<file path="src/rtl/fb_pkg.sv">
// fb_pkg: shared defaults and access tags for the framebuffer arbiter.
// Latency: n/a (types and constants only).
// Backpressure: n/a.
package fb_pkg;

  localparam int AW_DEF       = 19;  // framebuffer address width
  localparam int DW_DEF       = 8;   // pixel width
  localparam int WAIT_MAX_DEF = 8;   // reader starvation limit in cycles
  localparam int WCW          = 8;   // wait counter width, covers WAIT_MAX up to 255

  // Tag carried down the read-return pipeline alongside each memory access.
  typedef enum logic [1:0] {
    TAG_NONE = 2'd0,
    TAG_WR   = 2'd1,
    TAG_RD0  = 2'd2,
    TAG_RD1  = 2'd3
  } tag_t;

endpackage

</file>
<file path="src/rtl/fb_arbiter_if.sv">
// fb_arbiter_if: requester-side and framebuffer-side signals of the arbiter.
// Latency: n/a (wiring only).
// Backpressure: req/gnt handshake; a requester holds req/addr/data until gnt.
// Ports: slave = arbiter view, master = requester + memory view.
interface fb_arbiter_if
  import fb_pkg::*;
#(
  parameter int AW = AW_DEF,
  parameter int DW = DW_DEF
);
  logic          wr_req;
  logic [AW-1:0] wr_addr;
  logic [DW-1:0] wr_data;
  logic          wr_gnt;
  logic          rd0_req;
  logic          rd1_req;
  logic [AW-1:0] rd0_addr;
  logic [AW-1:0] rd1_addr;
  logic          rd0_gnt;
  logic          rd1_gnt;
  logic          rd0_valid;
  logic          rd1_valid;
  logic [DW-1:0] rd_data;
  logic          mem_en;
  logic          mem_we;
  logic [AW-1:0] mem_addr;
  logic [DW-1:0] mem_din;
  logic [DW-1:0] mem_dout;

  modport slave (
    input  wr_req, wr_addr, wr_data, rd0_req, rd1_req, rd0_addr, rd1_addr, mem_dout,
    output wr_gnt, rd0_gnt, rd1_gnt, rd0_valid, rd1_valid, rd_data,
           mem_en, mem_we, mem_addr, mem_din
  );

  modport master (
    output wr_req, wr_addr, wr_data, rd0_req, rd1_req, rd0_addr, rd1_addr, mem_dout,
    input  wr_gnt, rd0_gnt, rd1_gnt, rd0_valid, rd1_valid, rd_data,
           mem_en, mem_we, mem_addr, mem_din
  );
endinterface

</file>
<file path="src/rtl/fb_wait_cnt.sv">
// fb_wait_cnt: saturating count of cycles a reader has waited with req high and no gnt.
// Latency: starved is combinational from the registered count and the live req.
// Backpressure: none; counts whatever the req/gnt pair shows each cycle.
// Ports: pclk, rst_n (sync, active-low), req, gnt in; starved out.
module fb_wait_cnt
  import fb_pkg::*;
#(
  parameter int WAIT_MAX = WAIT_MAX_DEF
) (
  input  logic pclk,
  input  logic rst_n,
  input  logic req,
  input  logic gnt,
  output logic starved
);

  logic [WCW-1:0] cnt;

  always_ff @(posedge pclk) begin
    if (!rst_n) begin
      cnt <= '0;
    end else if (!req || gnt) begin
      cnt <= '0;
    end else if (cnt != WCW'(WAIT_MAX)) begin
      cnt <= cnt + WCW'(1);
    end
  end

  // A request dropped this cycle must not win on a stale saturated count.
  assign starved = req && (cnt == WCW'(WAIT_MAX));

endmodule

</file>
<file path="src/rtl/fb_arbiter.sv">
// fb_arbiter: single-port framebuffer arbiter, one writer and two readers (rd0 display, rd1 CNN).
// Latency: gnt combinational; mem_* registered at N+1; rdN_valid/rd_data at N+2.
// Backpressure: losers keep req high; a starved reader beats the writer.
// Ports: pclk, rst_n (sync, active-low), bus (fb_arbiter_if.slave).
// Option: define FB_ARB_RR_EN for round-robin between readers, else rd0 has fixed priority.
module fb_arbiter
  import fb_pkg::*;
#(
  parameter int AW       = AW_DEF,
  parameter int DW       = DW_DEF,
  parameter int WAIT_MAX = WAIT_MAX_DEF
) (
  input logic         pclk,
  input logic         rst_n,
  fb_arbiter_if.slave bus
);

  logic          starved0;
  logic          starved1;
  logic          pick_rd1;   // reader choice when both readers contend at equal rank
  tag_t          gnt_tag;
  tag_t          tag_s1;
  tag_t          tag_s2;
  logic          rd_now;
  logic [DW-1:0] rd_data_q;

  fb_wait_cnt #(.WAIT_MAX(WAIT_MAX)) u_wait0 (
    .pclk    (pclk),
    .rst_n   (rst_n),
    .req     (bus.rd0_req),
    .gnt     (bus.rd0_gnt),
    .starved (starved0)
  );

  fb_wait_cnt #(.WAIT_MAX(WAIT_MAX)) u_wait1 (
    .pclk    (pclk),
    .rst_n   (rst_n),
    .req     (bus.rd1_req),
    .gnt     (bus.rd1_gnt),
    .starved (starved1)
  );

`ifdef FB_ARB_RR_EN
  // 0: rd0 preferred next, 1: rd1 preferred next. Points away from the last reader served.
  logic rr_ptr;

  always_ff @(posedge pclk) begin
    if (!rst_n) begin
      rr_ptr <= 1'b0;
    end else if (gnt_tag == TAG_RD0) begin
      rr_ptr <= 1'b1;
    end else if (gnt_tag == TAG_RD1) begin
      rr_ptr <= 1'b0;
    end
  end

  assign pick_rd1 = rr_ptr;
`else
  assign pick_rd1 = 1'b0;
`endif

  // Starved reader > writer > non-starved readers.
  always_comb begin
    gnt_tag = TAG_NONE;
    if (!rst_n) begin
      gnt_tag = TAG_NONE;
    end else if (starved0 && starved1) begin
      gnt_tag = pick_rd1 ? TAG_RD1 : TAG_RD0;
    end else if (starved0) begin
      gnt_tag = TAG_RD0;
    end else if (starved1) begin
      gnt_tag = TAG_RD1;
    end else if (bus.wr_req) begin
      gnt_tag = TAG_WR;
    end else if (bus.rd0_req && bus.rd1_req) begin
      gnt_tag = pick_rd1 ? TAG_RD1 : TAG_RD0;
    end else if (bus.rd0_req) begin
      gnt_tag = TAG_RD0;
    end else if (bus.rd1_req) begin
      gnt_tag = TAG_RD1;
    end
  end

  assign bus.wr_gnt  = (gnt_tag == TAG_WR);
  assign bus.rd0_gnt = (gnt_tag == TAG_RD0);
  assign bus.rd1_gnt = (gnt_tag == TAG_RD1);

  // Memory command stage (N+1) and the tag pipeline that tracks reads to N+2.
  always_ff @(posedge pclk) begin
    if (!rst_n) begin
      bus.mem_en   <= 1'b0;
      bus.mem_we   <= 1'b0;
      bus.mem_addr <= '0;
      bus.mem_din  <= '0;
      tag_s1       <= TAG_NONE;
      tag_s2       <= TAG_NONE;
      rd_data_q    <= '0;
    end else begin
      bus.mem_en <= (gnt_tag != TAG_NONE);
      bus.mem_we <= (gnt_tag == TAG_WR);
      case (gnt_tag)
        TAG_WR: begin
          bus.mem_addr <= bus.wr_addr;
          bus.mem_din  <= bus.wr_data;
        end
        TAG_RD0: bus.mem_addr <= bus.rd0_addr;
        TAG_RD1: bus.mem_addr <= bus.rd1_addr;
        default: ;
      endcase
      tag_s1 <= gnt_tag;
      tag_s2 <= tag_s1;
      if (rd_now) begin
        rd_data_q <= bus.mem_dout;
      end
    end
  end

  // mem_dout is live during the return cycle; the shadow register keeps it afterwards.
  assign rd_now        = (tag_s2 == TAG_RD0) || (tag_s2 == TAG_RD1);
  assign bus.rd_data   = rd_now ? bus.mem_dout : rd_data_q;
  assign bus.rd0_valid = (tag_s2 == TAG_RD0);
  assign bus.rd1_valid = (tag_s2 == TAG_RD1);

endmodule
</file>
<file path="src/flat_wrapper.sv">
// flat-port wrapper written by rule: the top's interface ports become plain ports
module fb_arbiter_flat import fb_pkg::*;
#(
  parameter int AW       = AW_DEF,
  parameter int DW       = DW_DEF,
  parameter int WAIT_MAX = WAIT_MAX_DEF
)
  (pclk, rst_n, bus_wr_req, bus_wr_addr, bus_wr_data, bus_rd0_req, bus_rd1_req, bus_rd0_addr, bus_rd1_addr, bus_mem_dout, bus_wr_gnt, bus_rd0_gnt, bus_rd1_gnt, bus_rd0_valid, bus_rd1_valid, bus_rd_data, bus_mem_en, bus_mem_we, bus_mem_addr, bus_mem_din);
  fb_arbiter_if #(.AW(AW), .DW(DW)) bus_i ();
  input logic pclk;
  input logic rst_n;
  input wire logic [$bits(bus_i.wr_req)-1:0] bus_wr_req;
  input wire logic [$bits(bus_i.wr_addr)-1:0] bus_wr_addr;
  input wire logic [$bits(bus_i.wr_data)-1:0] bus_wr_data;
  input wire logic [$bits(bus_i.rd0_req)-1:0] bus_rd0_req;
  input wire logic [$bits(bus_i.rd1_req)-1:0] bus_rd1_req;
  input wire logic [$bits(bus_i.rd0_addr)-1:0] bus_rd0_addr;
  input wire logic [$bits(bus_i.rd1_addr)-1:0] bus_rd1_addr;
  input wire logic [$bits(bus_i.mem_dout)-1:0] bus_mem_dout;
  output wire logic [$bits(bus_i.wr_gnt)-1:0] bus_wr_gnt;
  output wire logic [$bits(bus_i.rd0_gnt)-1:0] bus_rd0_gnt;
  output wire logic [$bits(bus_i.rd1_gnt)-1:0] bus_rd1_gnt;
  output wire logic [$bits(bus_i.rd0_valid)-1:0] bus_rd0_valid;
  output wire logic [$bits(bus_i.rd1_valid)-1:0] bus_rd1_valid;
  output wire logic [$bits(bus_i.rd_data)-1:0] bus_rd_data;
  output wire logic [$bits(bus_i.mem_en)-1:0] bus_mem_en;
  output wire logic [$bits(bus_i.mem_we)-1:0] bus_mem_we;
  output wire logic [$bits(bus_i.mem_addr)-1:0] bus_mem_addr;
  output wire logic [$bits(bus_i.mem_din)-1:0] bus_mem_din;
  assign bus_i.wr_req = bus_wr_req;
  assign bus_i.wr_addr = bus_wr_addr;
  assign bus_i.wr_data = bus_wr_data;
  assign bus_i.rd0_req = bus_rd0_req;
  assign bus_i.rd1_req = bus_rd1_req;
  assign bus_i.rd0_addr = bus_rd0_addr;
  assign bus_i.rd1_addr = bus_rd1_addr;
  assign bus_i.mem_dout = bus_mem_dout;
  assign bus_wr_gnt = bus_i.wr_gnt;
  assign bus_rd0_gnt = bus_i.rd0_gnt;
  assign bus_rd1_gnt = bus_i.rd1_gnt;
  assign bus_rd0_valid = bus_i.rd0_valid;
  assign bus_rd1_valid = bus_i.rd1_valid;
  assign bus_rd_data = bus_i.rd_data;
  assign bus_mem_en = bus_i.mem_en;
  assign bus_mem_we = bus_i.mem_we;
  assign bus_mem_addr = bus_i.mem_addr;
  assign bus_mem_din = bus_i.mem_din;
  fb_arbiter #(.AW(AW), .DW(DW), .WAIT_MAX(WAIT_MAX)) u_core (.pclk(pclk), .rst_n(rst_n), .bus(bus_i));
endmodule
</file>
<file path="config.mk">
export PLATFORM = ihp-sg13g2
export DESIGN_NAME = fb_arbiter_flat
export DESIGN_NICKNAME = d
export VERILOG_FILES = /design/src/rtl/fb_pkg.sv /design/src/rtl/fb_arbiter_if.sv /design/src/rtl/fb_wait_cnt.sv /design/src/rtl/fb_arbiter.sv /design/src/flat_wrapper.sv
export SDC_FILE = /design/constraint.sdc
export NUM_CORES = 1
export LEC_CHECK = 0
export BUFFER_PORTS_ARGS = -buffer_cell sg13g2_buf_2
export CAP_MARGIN = 20
export CORE_UTILIZATION = 45
export CTS_BUF_LIST = sg13g2_buf_16
export CTS_CLUSTER_DIAMETER = 30
export DETAILED_ROUTE_END_ITERATION = 10
export PLACE_DENSITY = 0.74
export SLEW_MARGIN = 20
export SYNTH_ARGS = -nofsm -noshare
export SYNTH_HDL_FRONTEND = slang
export SYNTH_SLANG_ARGS = --single-unit
</file>
<file path="constraint.sdc">
create_clock -name pclk -period 2.68 [get_ports pclk]
set_input_delay 0.402 -clock pclk [delete_from_list [all_inputs] [get_ports pclk]]
set_output_delay 0.402 -clock pclk [all_outputs]
set_load 0.05 [all_outputs]
</file>
==> Word-level counts from Yosys, hierarchy flattened <==
Index checks and enable logic that the tools add are counted.
{ "word_totals": {"reg_bits": 57, "inputBits": 78, "out_inout_bits": 42, "word_cells": 44} }
{ "classes": {"add_sub_neg": 2, "n_eq_ne": 9, "muxes": 10, "bitwise": 1, "reduce_logical": 13} }
{ "ops": {"columns": ["operator", "count"], "rows": [
  ["19-bit case mux with 3 select lines", 1],
  ["8-bit by 1-bit adder with 8-bit output, second input constant", 2],
  ["8-bit by 4-bit equality test with 1-bit output, second input constant", 2],
  ["2-bit two-way mux", 8],
  ["8-bit by 4-bit != test with 1-bit output, second input constant", 2],
  ["2-bit equality test, second input constant", 4],
  ["8-bit two-way mux", 1],
  ["1-bit logical AND", 4],
  ["2-bit OR reduction", 2],
  ["1-bit logical OR", 3],
  ["3-bit nonzero test", 1],
  ["2-bit by 1-bit equality test with 1-bit output, second input constant", 1],
  ["1-bit logical NOT", 2],
  ["2-bit nonzero test", 1],
  ["1-bit NOT", 1]
]} }

==> Depth between registers and ports, before layout <==
Gate-level depths: netlist of the first run.
{ "logic_depth": {"ltp_word": 11, "depth_mapped": 9, "ltp_nobuf": 7} }

==> Hierarchy <==
A second synthesis of the first run with hierarchy kept.
{ "unflattened": {"hier_cells": 286, "hier_area_um2": 5183.7} }
{ "modules_own_cells": {"columns": ["mod", "n_inst", "cells_each", "area_per_inst_um2", "seq_area_each_um2"], "rows": [
  ["fb_arbiter", 1, 202, 3674.2, 2008.5],
  ["fb_wait_cnt", 2, 42, 754.8, 391.9]
]} }

==> Worst setup path after synthesis of the first run <==
No wires, ideal clock.
{ "synth_path": {"path_kind": "in2out", "from": "input port bus_rd0_req", "to": "output port bus_rd1_gnt", "arrival_ps": 1288, "required_time_ps": 2278, "slack_ps": 990, "cell_stages": 7, "path_buffers": 2, "path_cell_list": "nand2b_1 nor4_2 a221oi_1 or2_1 buf_4 buf_4 nor2_1"} }
{ "synth_between": {"elab_chain_len": 8, "elab_cells_between_ends": 11, "classes_between": "1 x eq/ne; 7 x mux; 3 x reduce/logical"} }
{ "synth_lines": {"columns": ["element", "line", "rtl"], "rows": [
  ["from (decl)", "flat_wrapper.sv:15", "input wire logic [$bits(bus_i.rd0_req)-1:0] bus_rd0_req;"],
  ["2-bit two-way mux / 1-bit logical AND (equally long branches)", "fb_arbiter.sv:77, fb_arbiter.sv:75", null],
  ["2-bit two-way mux", "fb_arbiter.sv:75", "end else if (bus.rd0_req && bus.rd1_req) begin"],
  ["2-bit two-way mux", "fb_arbiter.sv:73", "end else if (bus.wr_req) begin"],
  ["2-bit two-way mux", "fb_arbiter.sv:71", "end else if (starved1) begin"],
  ["2-bit two-way mux", "fb_arbiter.sv:69", "end else if (starved0) begin"],
  ["2-bit two-way mux (*)", "fb_arbiter.sv:67", "end else if (starved0 && starved1) begin"],
  ["2-bit two-way mux (*)", "fb_arbiter.sv:65", "if (!rst_n) begin"],
  ["2-bit equality test (*)", "fb_arbiter.sv:86", "assign bus.rd1_gnt = (gnt_tag == TAG_RD1);"],
  ["to (decl)", "flat_wrapper.sv:22", "output wire logic [$bits(bus_i.rd1_gnt)-1:0] bus_rd1_gnt;"]
]} }
Every way passes the cells marked *; elsewhere a longest branch is shown, timed or not.

==> Worst setup path after layout of the first run <==
{ "layout_path": {"from": "register u_core.u_wait1.cnt[0]", "to": "output port bus_rd0_gnt"} }
{ "layout_between": {"elab_chain_len": 7, "elab_cells_between_ends": 8, "classes_between": "2 x eq/ne; 4 x mux; 2 x reduce/logical"} }
{ "layout_lines": {"columns": ["element", "line", "rtl"], "rows": [
  ["from (decl)", "fb_wait_cnt.sv:17", "logic [WCW-1:0] cnt;"],
  ["from (signal assigned)", "fb_wait_cnt.sv:25", "cnt <= cnt + WCW'(1);"],
  ["8-bit by 4-bit equality test with 1-bit output (*)", "fb_wait_cnt.sv:30", "assign starved = req && (cnt == WCW'(WAIT_MAX));"],
  ["1-bit logical AND (*)", "fb_wait_cnt.sv:30", null],
  ["2-bit two-way mux", "fb_arbiter.sv:71", null],
  ["2-bit two-way mux", "fb_arbiter.sv:69", null],
  ["2-bit two-way mux (*)", "fb_arbiter.sv:67", null],
  ["2-bit two-way mux (*)", "fb_arbiter.sv:65", null],
  ["2-bit equality test (*)", "fb_arbiter.sv:85", "assign bus.rd0_gnt = (gnt_tag == TAG_RD0);"],
  ["to (decl)", "flat_wrapper.sv:21", "output wire logic [$bits(bus_i.rd0_gnt)-1:0] bus_rd0_gnt;"]
]} }
Marked as above.

==> results.toml, run 1 <==
[clock_tree]
clock-sinks = 57
cts_root_buffer = "buf_16"
cts_setup_buffers = 0
cts_tree = "built"
cts_max_level = 4
cts_buffers = 17
clock_latency_ps = 210
cts_resized = 0
cts_hold_buffers = 0
clock_path_buffers = 2
clk_pin_slew_ps = 20

[routing]
initialDrtViolationCount = 122
wl_per_cell_um = 23.4
vias = 2444
viasPerCell = 5.03
drtAntennaViolNets = 0
wl_um = 11400
dr.pass1.iters = 4
drc = 0

[layout]
seq_area_um2 = 2790
diodes = 0
fin_cells = 486
multiInputGateArea_um2 = 2020
drive_above_1_share_pct = 32.7
area_growth_pct = 40.9
num-fill-cells = 586
nets = 559

[power_and_ir_drop]
leakage_nw = 303
vdd_drop_max_mv = 12.3
power.density_nw_per_um2 = 362
power_mw = 2.69

[grt]
grt_usage_pct = 7.80
grt_max_degree = 17
antenna_found_initial = 0
grt_pass1_wl_um = 17200
gr-total-overflow = 0
grt_pass1_vias = 2740

[worst_hold_path]
hold_depth = 1
hp-start = "u_core.tag_s1[1]"
min_to = "u_core.tag_s2[1]"
hp-class = "reg2reg"

[timing]
fanout_violations = 1
rsz0062_at_grt = "no"
max_freq_mhz = 539
hold_viol = 0
worst_pin_slew_ps = 322
max_slew_margin_pct = 87.1
skew_ps = 3.87
setup_slack_ps = 824
slew_violations = 0
setup_tns_ps = 0
period_minus_slack_ps = 1860
fin_crit_sh_pct = 69.3
setup_viol = 0

[synth]
yosysWarningCount = 1
synth_top_area_share_pct = 52.9
synth_top_flop_cell = "dfrbpq_1"
yosys.area.top_type = "dfrbpq_1"
synth_seq_cells = 57
yosysSeqAreaShare_pct = 52.9
synth_most_common_cell = "dfrbpq_1"
syn_inst = 286
yosysUniqueCellTypes = 28
avgSynthCellArea_um2 = 18.4
synth_area_um2 = 5270
synthTopCellsByArea = "dfrbpq_1 (53%), a221oi_1 (5.5%), mux2_1 (5.5%), a21oi_2 (5.2%), o21ai_1 (3.8%)"
yosys-top-cells-count = "dfrbpq_1 (57), inv_1 (27), nand2_1 (26)"

[setup_path]
max_stage_delay_ps = 210
arrival_ps = 1450
critPathMaxFanout = 8
rrSetupSlack_ps = 1000
crit_buf_inv = 2
critPathKind = "reg2out"
worst-endpoint-required_ps = 2280
crit_path_end_kind = "primary output"
crit_path_start = "u_core.u_wait1.cnt[0]"
path_delay_family = "simple AND/OR/NAND/NOR gates"
path_cells = "nor4_2 -> and3_1 -> a221oi_1 -> or2_1 -> inv_8 -> and2_2 -> buf_2"
crit_slowest_cell = "dfrbpq_1"
r2r_end = "u_core.bus.mem_addr[12]"
r2r-start = "u_core.u_wait1.cnt[0]"
cp-start-kind = "register"
r2r_cells = 9

[placement]
dp_cells = 462
dp_hpwl_um = 9360
numPortBuffers = 119
pre_cts_ws_ps = 860
routabilityCongestion = 0.594

[floorplanning]
chipWidth_um = 143
die-area_um2 = 20500
die_h_um = 143
boundaryPins = 120
rows = 28
initial_core_util_pct = 46.1
taps = 0
core_um2 = 11400

[job]
maxCapViolations = 0

[status]
status = "complete, but fails checks"
violations = "max-fanout violations"
-- routing by layer --
layer / wire length [µm] / part of all wire, % / up-vias / track usage [%]
Metal2: 5840 / 51 / 1050 / 18.7
Metal4: 260 / 2.3 / 0 / 0.363
Metal1: - / - / 1353 / -
Metal5: 0 / 0 / - / 0
Metal3: 5280 / 46 / 41 / 12.8
-- worst max path at each step --
| stage | end | cells after the start |
|---|---|---|
| 5_1_grt | bus_rd1_gnt | 7 |
| 6_report | bus_rd0_gnt | 7 |
| 2_1_floorplan | bus_rd1_gnt | 7 |
| 3_3_place_gp | bus_rd0_gnt | 8 |
| 4_1_cts | bus_rd0_gnt | 7 |
| 3_5_place_dp | u_core.bus.mem_addr[13] | 9 |
-- stage by stage --
stage	instance area, µm²	hold WS (ps)	util [%]
after floorplan	5680	249	-
after global placement	6620	250	57.9
after detailed placement	6620	254	57.9
after CTS	7430	251	65.0
after global routing	7430	265	65.0
final	7430	257	65.0
-- sequential cells by signal (all words and copies together), names as in the netlist --
name                 cells
u_core.tag_s2            2
u_core.bus.mem_we        1
u_core.bus.mem_din       8
u_core.bus.mem_addr     19
u_core.u_wait1.cnt       8
u_core.rd_data_q         8
u_core.tag_s1            2
u_core.u_wait0.cnt       8
u_core.bus.mem_en        1
-- layout by cell type, fill, tap and decap left out --
cell type,netlist,layout
buf_2,1,119
dfrbpq_1,57,57
tiehi,1,57
inv_1,27,34
nand2_1,26,26
o21ai_1,22,22
nor2_1,21,21
a221oi_1,20,20
buf_1,9,20
and2_1,19,19
a21oi_2,19,19
buf_16,2,17
mux2_1,16,16
nand3_1,8,8
xor2_1,8,8
xnor2_1,6,6
nand2b_1,3,3
nor4_2,2,2
a21oi_1,2,2
nor2b_1,2,2
or2_1,2,2
nand4_1,2,2
nor3_1,1,1
and3_1,1,1
inv_8,1,1
and2_2,1,1
-- kinds of logic (layout without fill, tap and decap cells) --
kind of cell | count (synthesis) | after routing | share of synthesized area (%)
buffers and inverters | 47 | 191 | 8.53
DFF | 57 | 57 | 52.9
and+or+nand+nor | 88 | 88 | 14.2
other | 1 | 57 | 0.138
AOI/OAI and AO/OA | 63 | 63 | 14.9
xor gates and xnor gates | 14 | 14 | 3.85
muxes | 16 | 16 | 5.50
-- power by group --
group          switching, mW  internal, mW  total (mW)
sequential            0.0143          1.20        1.21
clock                  0.318         0.920        1.24
combinational          0.152        0.0858       0.238
total                  0.485          2.20        2.69
-- layout make-up --
class	count	share of cell area (%)
Tie cell	57	5.57
Clock buffer	17	10.4
Clock inverter	7	0.513
Inverter	28	2.22
Timing Repair Buffer	139	16.5
Multi-Input combinational cell	181	27.3
Sequential cell	57	37.6
-- worst register-to-register path: stages, from the launching register on --
cell      delay (ps)
dfrbpq_1         210
nor4_2           170
and3_1           180
a221oi_1          90
or2_1            200
inv_8             60
and2_2           170
buf_1            170
buf_1            180
a221oi_1         120
Power figures use the tool's default switching activity.
==> run 2, diff against run 1 <==
--- a/config.mk
+++ b/config.mk
@@ -11,7 +11,7 @@
 export CTS_BUF_LIST = sg13g2_buf_16
 export CTS_CLUSTER_DIAMETER = 30
 export DETAILED_ROUTE_END_ITERATION = 10
-export PLACE_DENSITY = 0.74
+export PLACE_DENSITY = 0.77
 export SLEW_MARGIN = 20
 export SYNTH_ARGS = -nofsm -noshare
 export SYNTH_HDL_FRONTEND = slang
==> constraint.sdc (replaced) <==
create_clock -name pclk -period 1.6 [get_ports pclk]
set_input_delay 0.24 -clock pclk [delete_from_list [all_inputs] [get_ports pclk]]
set_output_delay 0.24 -clock pclk [all_outputs]
set_load 0.05 [all_outputs]
==> run 2 against run 1 <==
The run still ends with max-fanout violations unresolved. Die area stayed put. Total power rose by 69%. Register-to-register slack got worse by 900 ps. Combinational power rose by 76%. Core utilization up 1.4 points. Worst setup slack lost 750 ps. Non-clock buffer count rose by 8. Routed wire length increased by 4.7%. Cell count rose by 1.6%. Critical path type unchanged. Critical endpoint is now bus_rd1_gnt. Largest power group unchanged. Highest routed layer unchanged.
==> results.toml, run 2 (synthesis gave the netlist of run 1 again) <==
[routing]
viasPerCell = 5.21
wl_um = 11900
metal2Wirelength_um = 6230
wl_metal3_um = 5350
drtAntennaViolNets = 0
vias = 2572
wl_metal4_um = 333
drc = 0
dr.pass1.iters = 4
initialDrtViolationCount = 170
wl_per_cell_um = 24.1

[timing]
fanout_violations = 1
max_freq_mhz = 657
max_slew_margin_pct = 85.9
fin_crit_sh_pct = 95.2
worst_pin_slew_ps = 355
setup_tns_ps = 0
setup_viol = 0
skew_ps = 7.10
period_minus_slack_ps = 1520
slew_violations = 0
hold_viol = 0
setup_slack_ps = 77.3

[layout]
drive_above_1_share_pct = 35.0
nets = 567
layout_common_cells = "buf_2 (122), tiehi (57), dfrbpq_1 (56)"
largest-register = "u_core.bus.mem_addr"
largest_register_ffs = 19
fin_cells = 494
final_common_cell = "buf_2"
num-fill-cells = 556
diodes = 0
finish.instance_area_um2 = 7590
fin_util_pct = 66.4
area_growth_pct = 44.0

[placement]
numPortBuffers = 119
dp_cells = 463
routabilityCongestion = 0.590
pre_cts_ws_ps = 42.3
place_area_um2 = 6680
dp_hpwl_um = 9400

[floorplanning]
boundaryPins = 120
die_h_um = 143
rows = 28
taps = 0
core_um2 = 11400
initial_core_util_pct = 46.1
chipWidth_um = 143
die-area_um2 = 20500

[setup_path]
cp-start-kind = "register"
worst-endpoint-required_ps = 1360
r2r_end = "u_core.bus.mem_addr[1]"
r2r_cells = 10
arrival_ps = 1280
critPathMaxFanout = 3
critPathKind = "reg2out"
crit_path_end_kind = "primary output"
rrSetupSlack_ps = 100
r2r-start = "u_core.u_wait1.cnt[2]"

[grt]
grt_usage_pct = 8.03
antenna_found_initial = 0
grt_max_degree = 17
grt_pass1_wl_um = 17900
grt_pass1_vias = 2737
gr-total-overflow = 0

[status]
violations = "max-fanout violations"
status = "complete, but fails checks"

[job]
maxCapViolations = 0

[power_and_ir_drop]
power.density_nw_per_um2 = 597
vdd_drop_max_mv = 19.5
leakage_nw = 301

[clock_tree]
cts_root_buffer = "buf_16"
clock-sinks = 57
cts_max_level = 4
clock_latency_ps = 210
clk_pin_slew_ps = 20
cts_buffers = 17
cts_tree = "built"
cts_hold_buffers = 0
clock_path_buffers = 2

[worst_hold_path]
hold_depth = 3
hp-start = "bus_wr_addr[14]"
hp-class = "in2reg"
min_to = "u_core.bus.mem_addr[14]"
-- run 2: cell count changes in the layout (fill, tap and decap cells not counted) --
cell      previous run  this run
nor2_2               0         1
or2_1                2         1
nor2_1              21        20
dfrbpq_2             0         1
a21oi_2             19        20
dfrbpq_1            57        56
buf_8                0         4
or2_2                0         1
buf_2              119       122
buf_1               20        18
a21oi_1              2         1
buf_4                0         3
-- run 2: layout make-up --
| class | instances | area, µm² | area share, % |
|---|---|---|---|
| repair buffers | 147 | 1380 | 18.1 |
| multi-input cells | 181 | 2040 | 26.8 |
| flip-flops and latches | 57 | 2790 | 36.8 |
| tie cells | 57 | 414 | 5.45 |
| clock inverters | 7 | 38.1 | 0.502 |
| clock buffers | 17 | 771 | 10.2 |
| inverters | 28 | 165 | 2.17 |
-- run 2: metrics by stage --
stage,power [mW],hold slack (ps)
after global routing,4.66,185
after CTS,4.55,195
after floorplan,2.30,249
after detailed placement,2.45,252
final,4.53,205
after global placement,2.44,254
-- run 2: worst max path at each step --
stage | startpoint | slack [ps] | end | cells past startpoint
2_1_floorplan | u_core.u_wait1.cnt[0] | 170 | bus_rd1_gnt | 7
3_3_place_gp | bus_rd0_req | 100 | u_core.bus.mem_addr[13] | 9
3_5_place_dp | bus_rd0_req | 40 | u_core.bus.mem_addr[1] | 9
4_1_cts | u_core.u_wait1.cnt[0] | 4 | bus_rd1_gnt | 7
5_1_grt | u_core.u_wait1.cnt[7] | -10 | bus_rd1_gnt | 7
6_report | u_core.u_wait1.cnt[2] | 80 | bus_rd1_gnt | 7
-- run 2: worst max-delay path, stage by stage (launching register included) --
cell      delay (ps)
dfrbpq_2         200
nor4_2           170
and3_1           160
a221oi_1          70
or2_2            190
buf_1            110
nor2_2            70
buf_8            100
-- run 2: report_power, final --
group | switching [mW] | total (mW) | internal [mW]
clock | 0.544 | 2.09 | 1.54
sequential | 0.0247 | 2.03 | 2.01
combinational | 0.262 | 0.418 | 0.156
total | 0.830 | 4.53 | 3.70
-- run 2: routing by layer --
layer   GRT usage [%]  up-vias  part of all wire, %
Metal2           19.5     1141                   52
Metal5              0        -                    0
Metal3           12.9       59                   45
Metal1              -     1372                    -
Metal4          0.409        0                  2.8
-- run 2: repair_timing --
| action | 4_1_cts | 5_1_grt |
|---|---|---|
| gates resized for setup | 4 | 7 |
| setup buffers | 2 | 5 |
| cloned | 0 | 0 |
| pin swaps | 1 | 6 |
| endpoints found under the setup margin | 2 | 11 |
==> run 3, diff against run 2 <==
--- a/config.mk
+++ b/config.mk
@@ -7,11 +7,12 @@
 export LEC_CHECK = 0
 export BUFFER_PORTS_ARGS = -buffer_cell sg13g2_buf_2
 export CAP_MARGIN = 20
+export CORE_ASPECT_RATIO = 0.7
 export CORE_UTILIZATION = 45
 export CTS_BUF_LIST = sg13g2_buf_16
 export CTS_CLUSTER_DIAMETER = 30
 export DETAILED_ROUTE_END_ITERATION = 10
-export PLACE_DENSITY = 0.77
+export PLACE_DENSITY = 0.83
 export SLEW_MARGIN = 20
 export SYNTH_ARGS = -nofsm -noshare
 export SYNTH_HDL_FRONTEND = slang
==> run 3 against run 2 <==
Critical path depth increased by 1. Flip-flop and latch count unchanged. The flow still finishes with violations (max-fanout violations). Register-to-register slack about the same. Final area increased by 0.36%. Critical endpoint is now bus_rd0_gnt. Clock skew decreased by 4.6 ps. Sequential share of layout area decreased by 0.084 points. Clock power about the same. Die area increased by 0.59%. First-iteration DRC count decreased by 44%. Highest routed layer unchanged. Clock-buffer cell count unchanged.
==> results.toml, run 3 (synthesis gave the netlist of run 1 again) <==
[routing]
dr.pass1.iters = 4
drc = 0
vias = 2520
wl_per_cell_um = 23.7
viasPerCell = 5.01
wl_um = 11900
initialDrtViolationCount = 96
drtAntennaViolNets = 0

[power_and_ir_drop]
power.density_nw_per_um2 = 594
power_mw = 4.52
vdd_drop_max_mv = 23.4
leakage_nw = 284

[setup_path]
cp-start-kind = "register"
worst-endpoint-required_ps = 1360
critPathMaxFanout = 8
critPathKind = "reg2out"
arrival_ps = 1320
crit_path_end_kind = "primary output"

[timing]
rsz0062_at_grt = "yes"
fanout_violations = 1
max_freq_mhz = 642
slew_violations = 0
max_slew_margin_pct = 86.6
worst_pin_slew_ps = 335
hold_viol = 0
period_minus_slack_ps = 1560
setup_viol = 0
skew_ps = 2.49
fin_crit_sh_pct = 97.3

[floorplanning]
rows = 23
die_h_um = 126
initial_core_util_pct = 47.0
die-area_um2 = 20600
boundaryPins = 120
core_um2 = 11200
chipWidth_um = 164
taps = 0

[clock_tree]
clock-sinks = 57
cts_max_level = 4
cts_root_buffer = "buf_16"
clock_path_buffers = 2
cts_tree = "built"
cts_buffers = 17
clk_pin_slew_ps = 20
clock_latency_ps = 210

[layout]
fin_util_pct = 67.9
seq_area_um2 = 2800
largest_register_ffs = 19
drive_above_1_share_pct = 34.2
nets = 576
final_common_cell = "buf_2"
largest-register = "u_core.bus.mem_addr"
diodes = 0
area_growth_pct = 44.5
multiInputGateArea_um2 = 2030
fin_cells = 503
layout_common_cells = "buf_2 (125), tiehi (57), dfrbpq_1 (54)"
num-fill-cells = 544

[grt]
grt_max_degree = 17
gr-total-overflow = 0
antenna_found_initial = 0
grt_pass1_vias = 2714
grt_usage_pct = 7.93
grt_pass1_wl_um = 18200

[placement]
dp_hpwl_um = 9720
numPortBuffers = 119
dp_cells = 468
routabilityCongestion = 0.587

[worst_hold_path]
hp-class = "in2reg"

[status]
status = "complete, but fails checks"
violations = "max-fanout violations"

[job]
maxCapViolations = 0
run 3: routing by layer:
layer / track usage, % / vias up / routed length, µm
Metal1: - / 1382 / -
Metal2: 18.6 / 1104 / 6160
Metal3: 13.6 / 34 / 5640
Metal4: 0 / 0 / 115
Metal5: 0 / - / 0
run 3: cell type report:
| type | count | area share, % |
|---|---|---|
| flip-flops and latches | 57 | 36.7 |
| multi-input cells | 181 | 26.6 |
| repair buffers | 156 | 18.5 |
| clock buffers | 17 | 10.1 |
| tie cells | 57 | 5.43 |
| inverters | 28 | 2.17 |
| clock inverters | 7 | 0.500 |
run 3: what timing repair did:
| item | in CTS | in global routing |
|---|---|---|
| pin swaps | 3 | 2 |
| endpoints found under the setup margin | 2 | 3 |
| resized for setup | 5 | 8 |
| hold buffers | 0 | 0 |
| setup buffers | 1 | 10 |
run 3: path summary, 6_finish.rpt:
check / startpoint / end / slack (ps) / cells past startpoint
min reg2reg: u_core.tag_s1[0] / u_core.tag_s2[0] / 260 / 1
max: u_core.u_wait1.cnt[2] / bus_rd0_gnt / 40 / 8
max reg2reg: u_core.u_wait1.cnt[2] / u_core.bus.mem_addr[16] / 110 / 10
min: bus_wr_addr[8] / u_core.bus.mem_addr[8] / 210 / 3
run 3: power breakdown:
part           switching [mW]  internal (mW)
registers              0.0228           2.01
clock network           0.537           1.54
logic                   0.260          0.155
total                   0.820           3.70
run 3: stage by stage:
| stage | TNS [ps] | area, µm² | hold WS (ps) | setup WS (ps) |
|---|---|---|---|---|
| 5_1_grt | -79.4 | 7620 | 199 | -42.6 |
| 2_1_floorplan | 0 | 5680 | 249 | 166 |
| 3_3_place_gp | 0 | 6670 | 250 | 176 |
| 3_5_place_dp | 0 | 6670 | 253 | 103 |
| 6_report | 0 | 7620 | 211 | 43.3 |
| 4_1_cts | 0 | 7510 | 194 | 2.12 |
run 3: critical path, cell delays in order (launching register included):
cell and delay, ps:
dfrbpq_2 190, nor4_2 160, and3_1 160, a221oi_1 90
or2_2 170, buf_8 80, inv_8 30, and2_2 120
buf_8 100
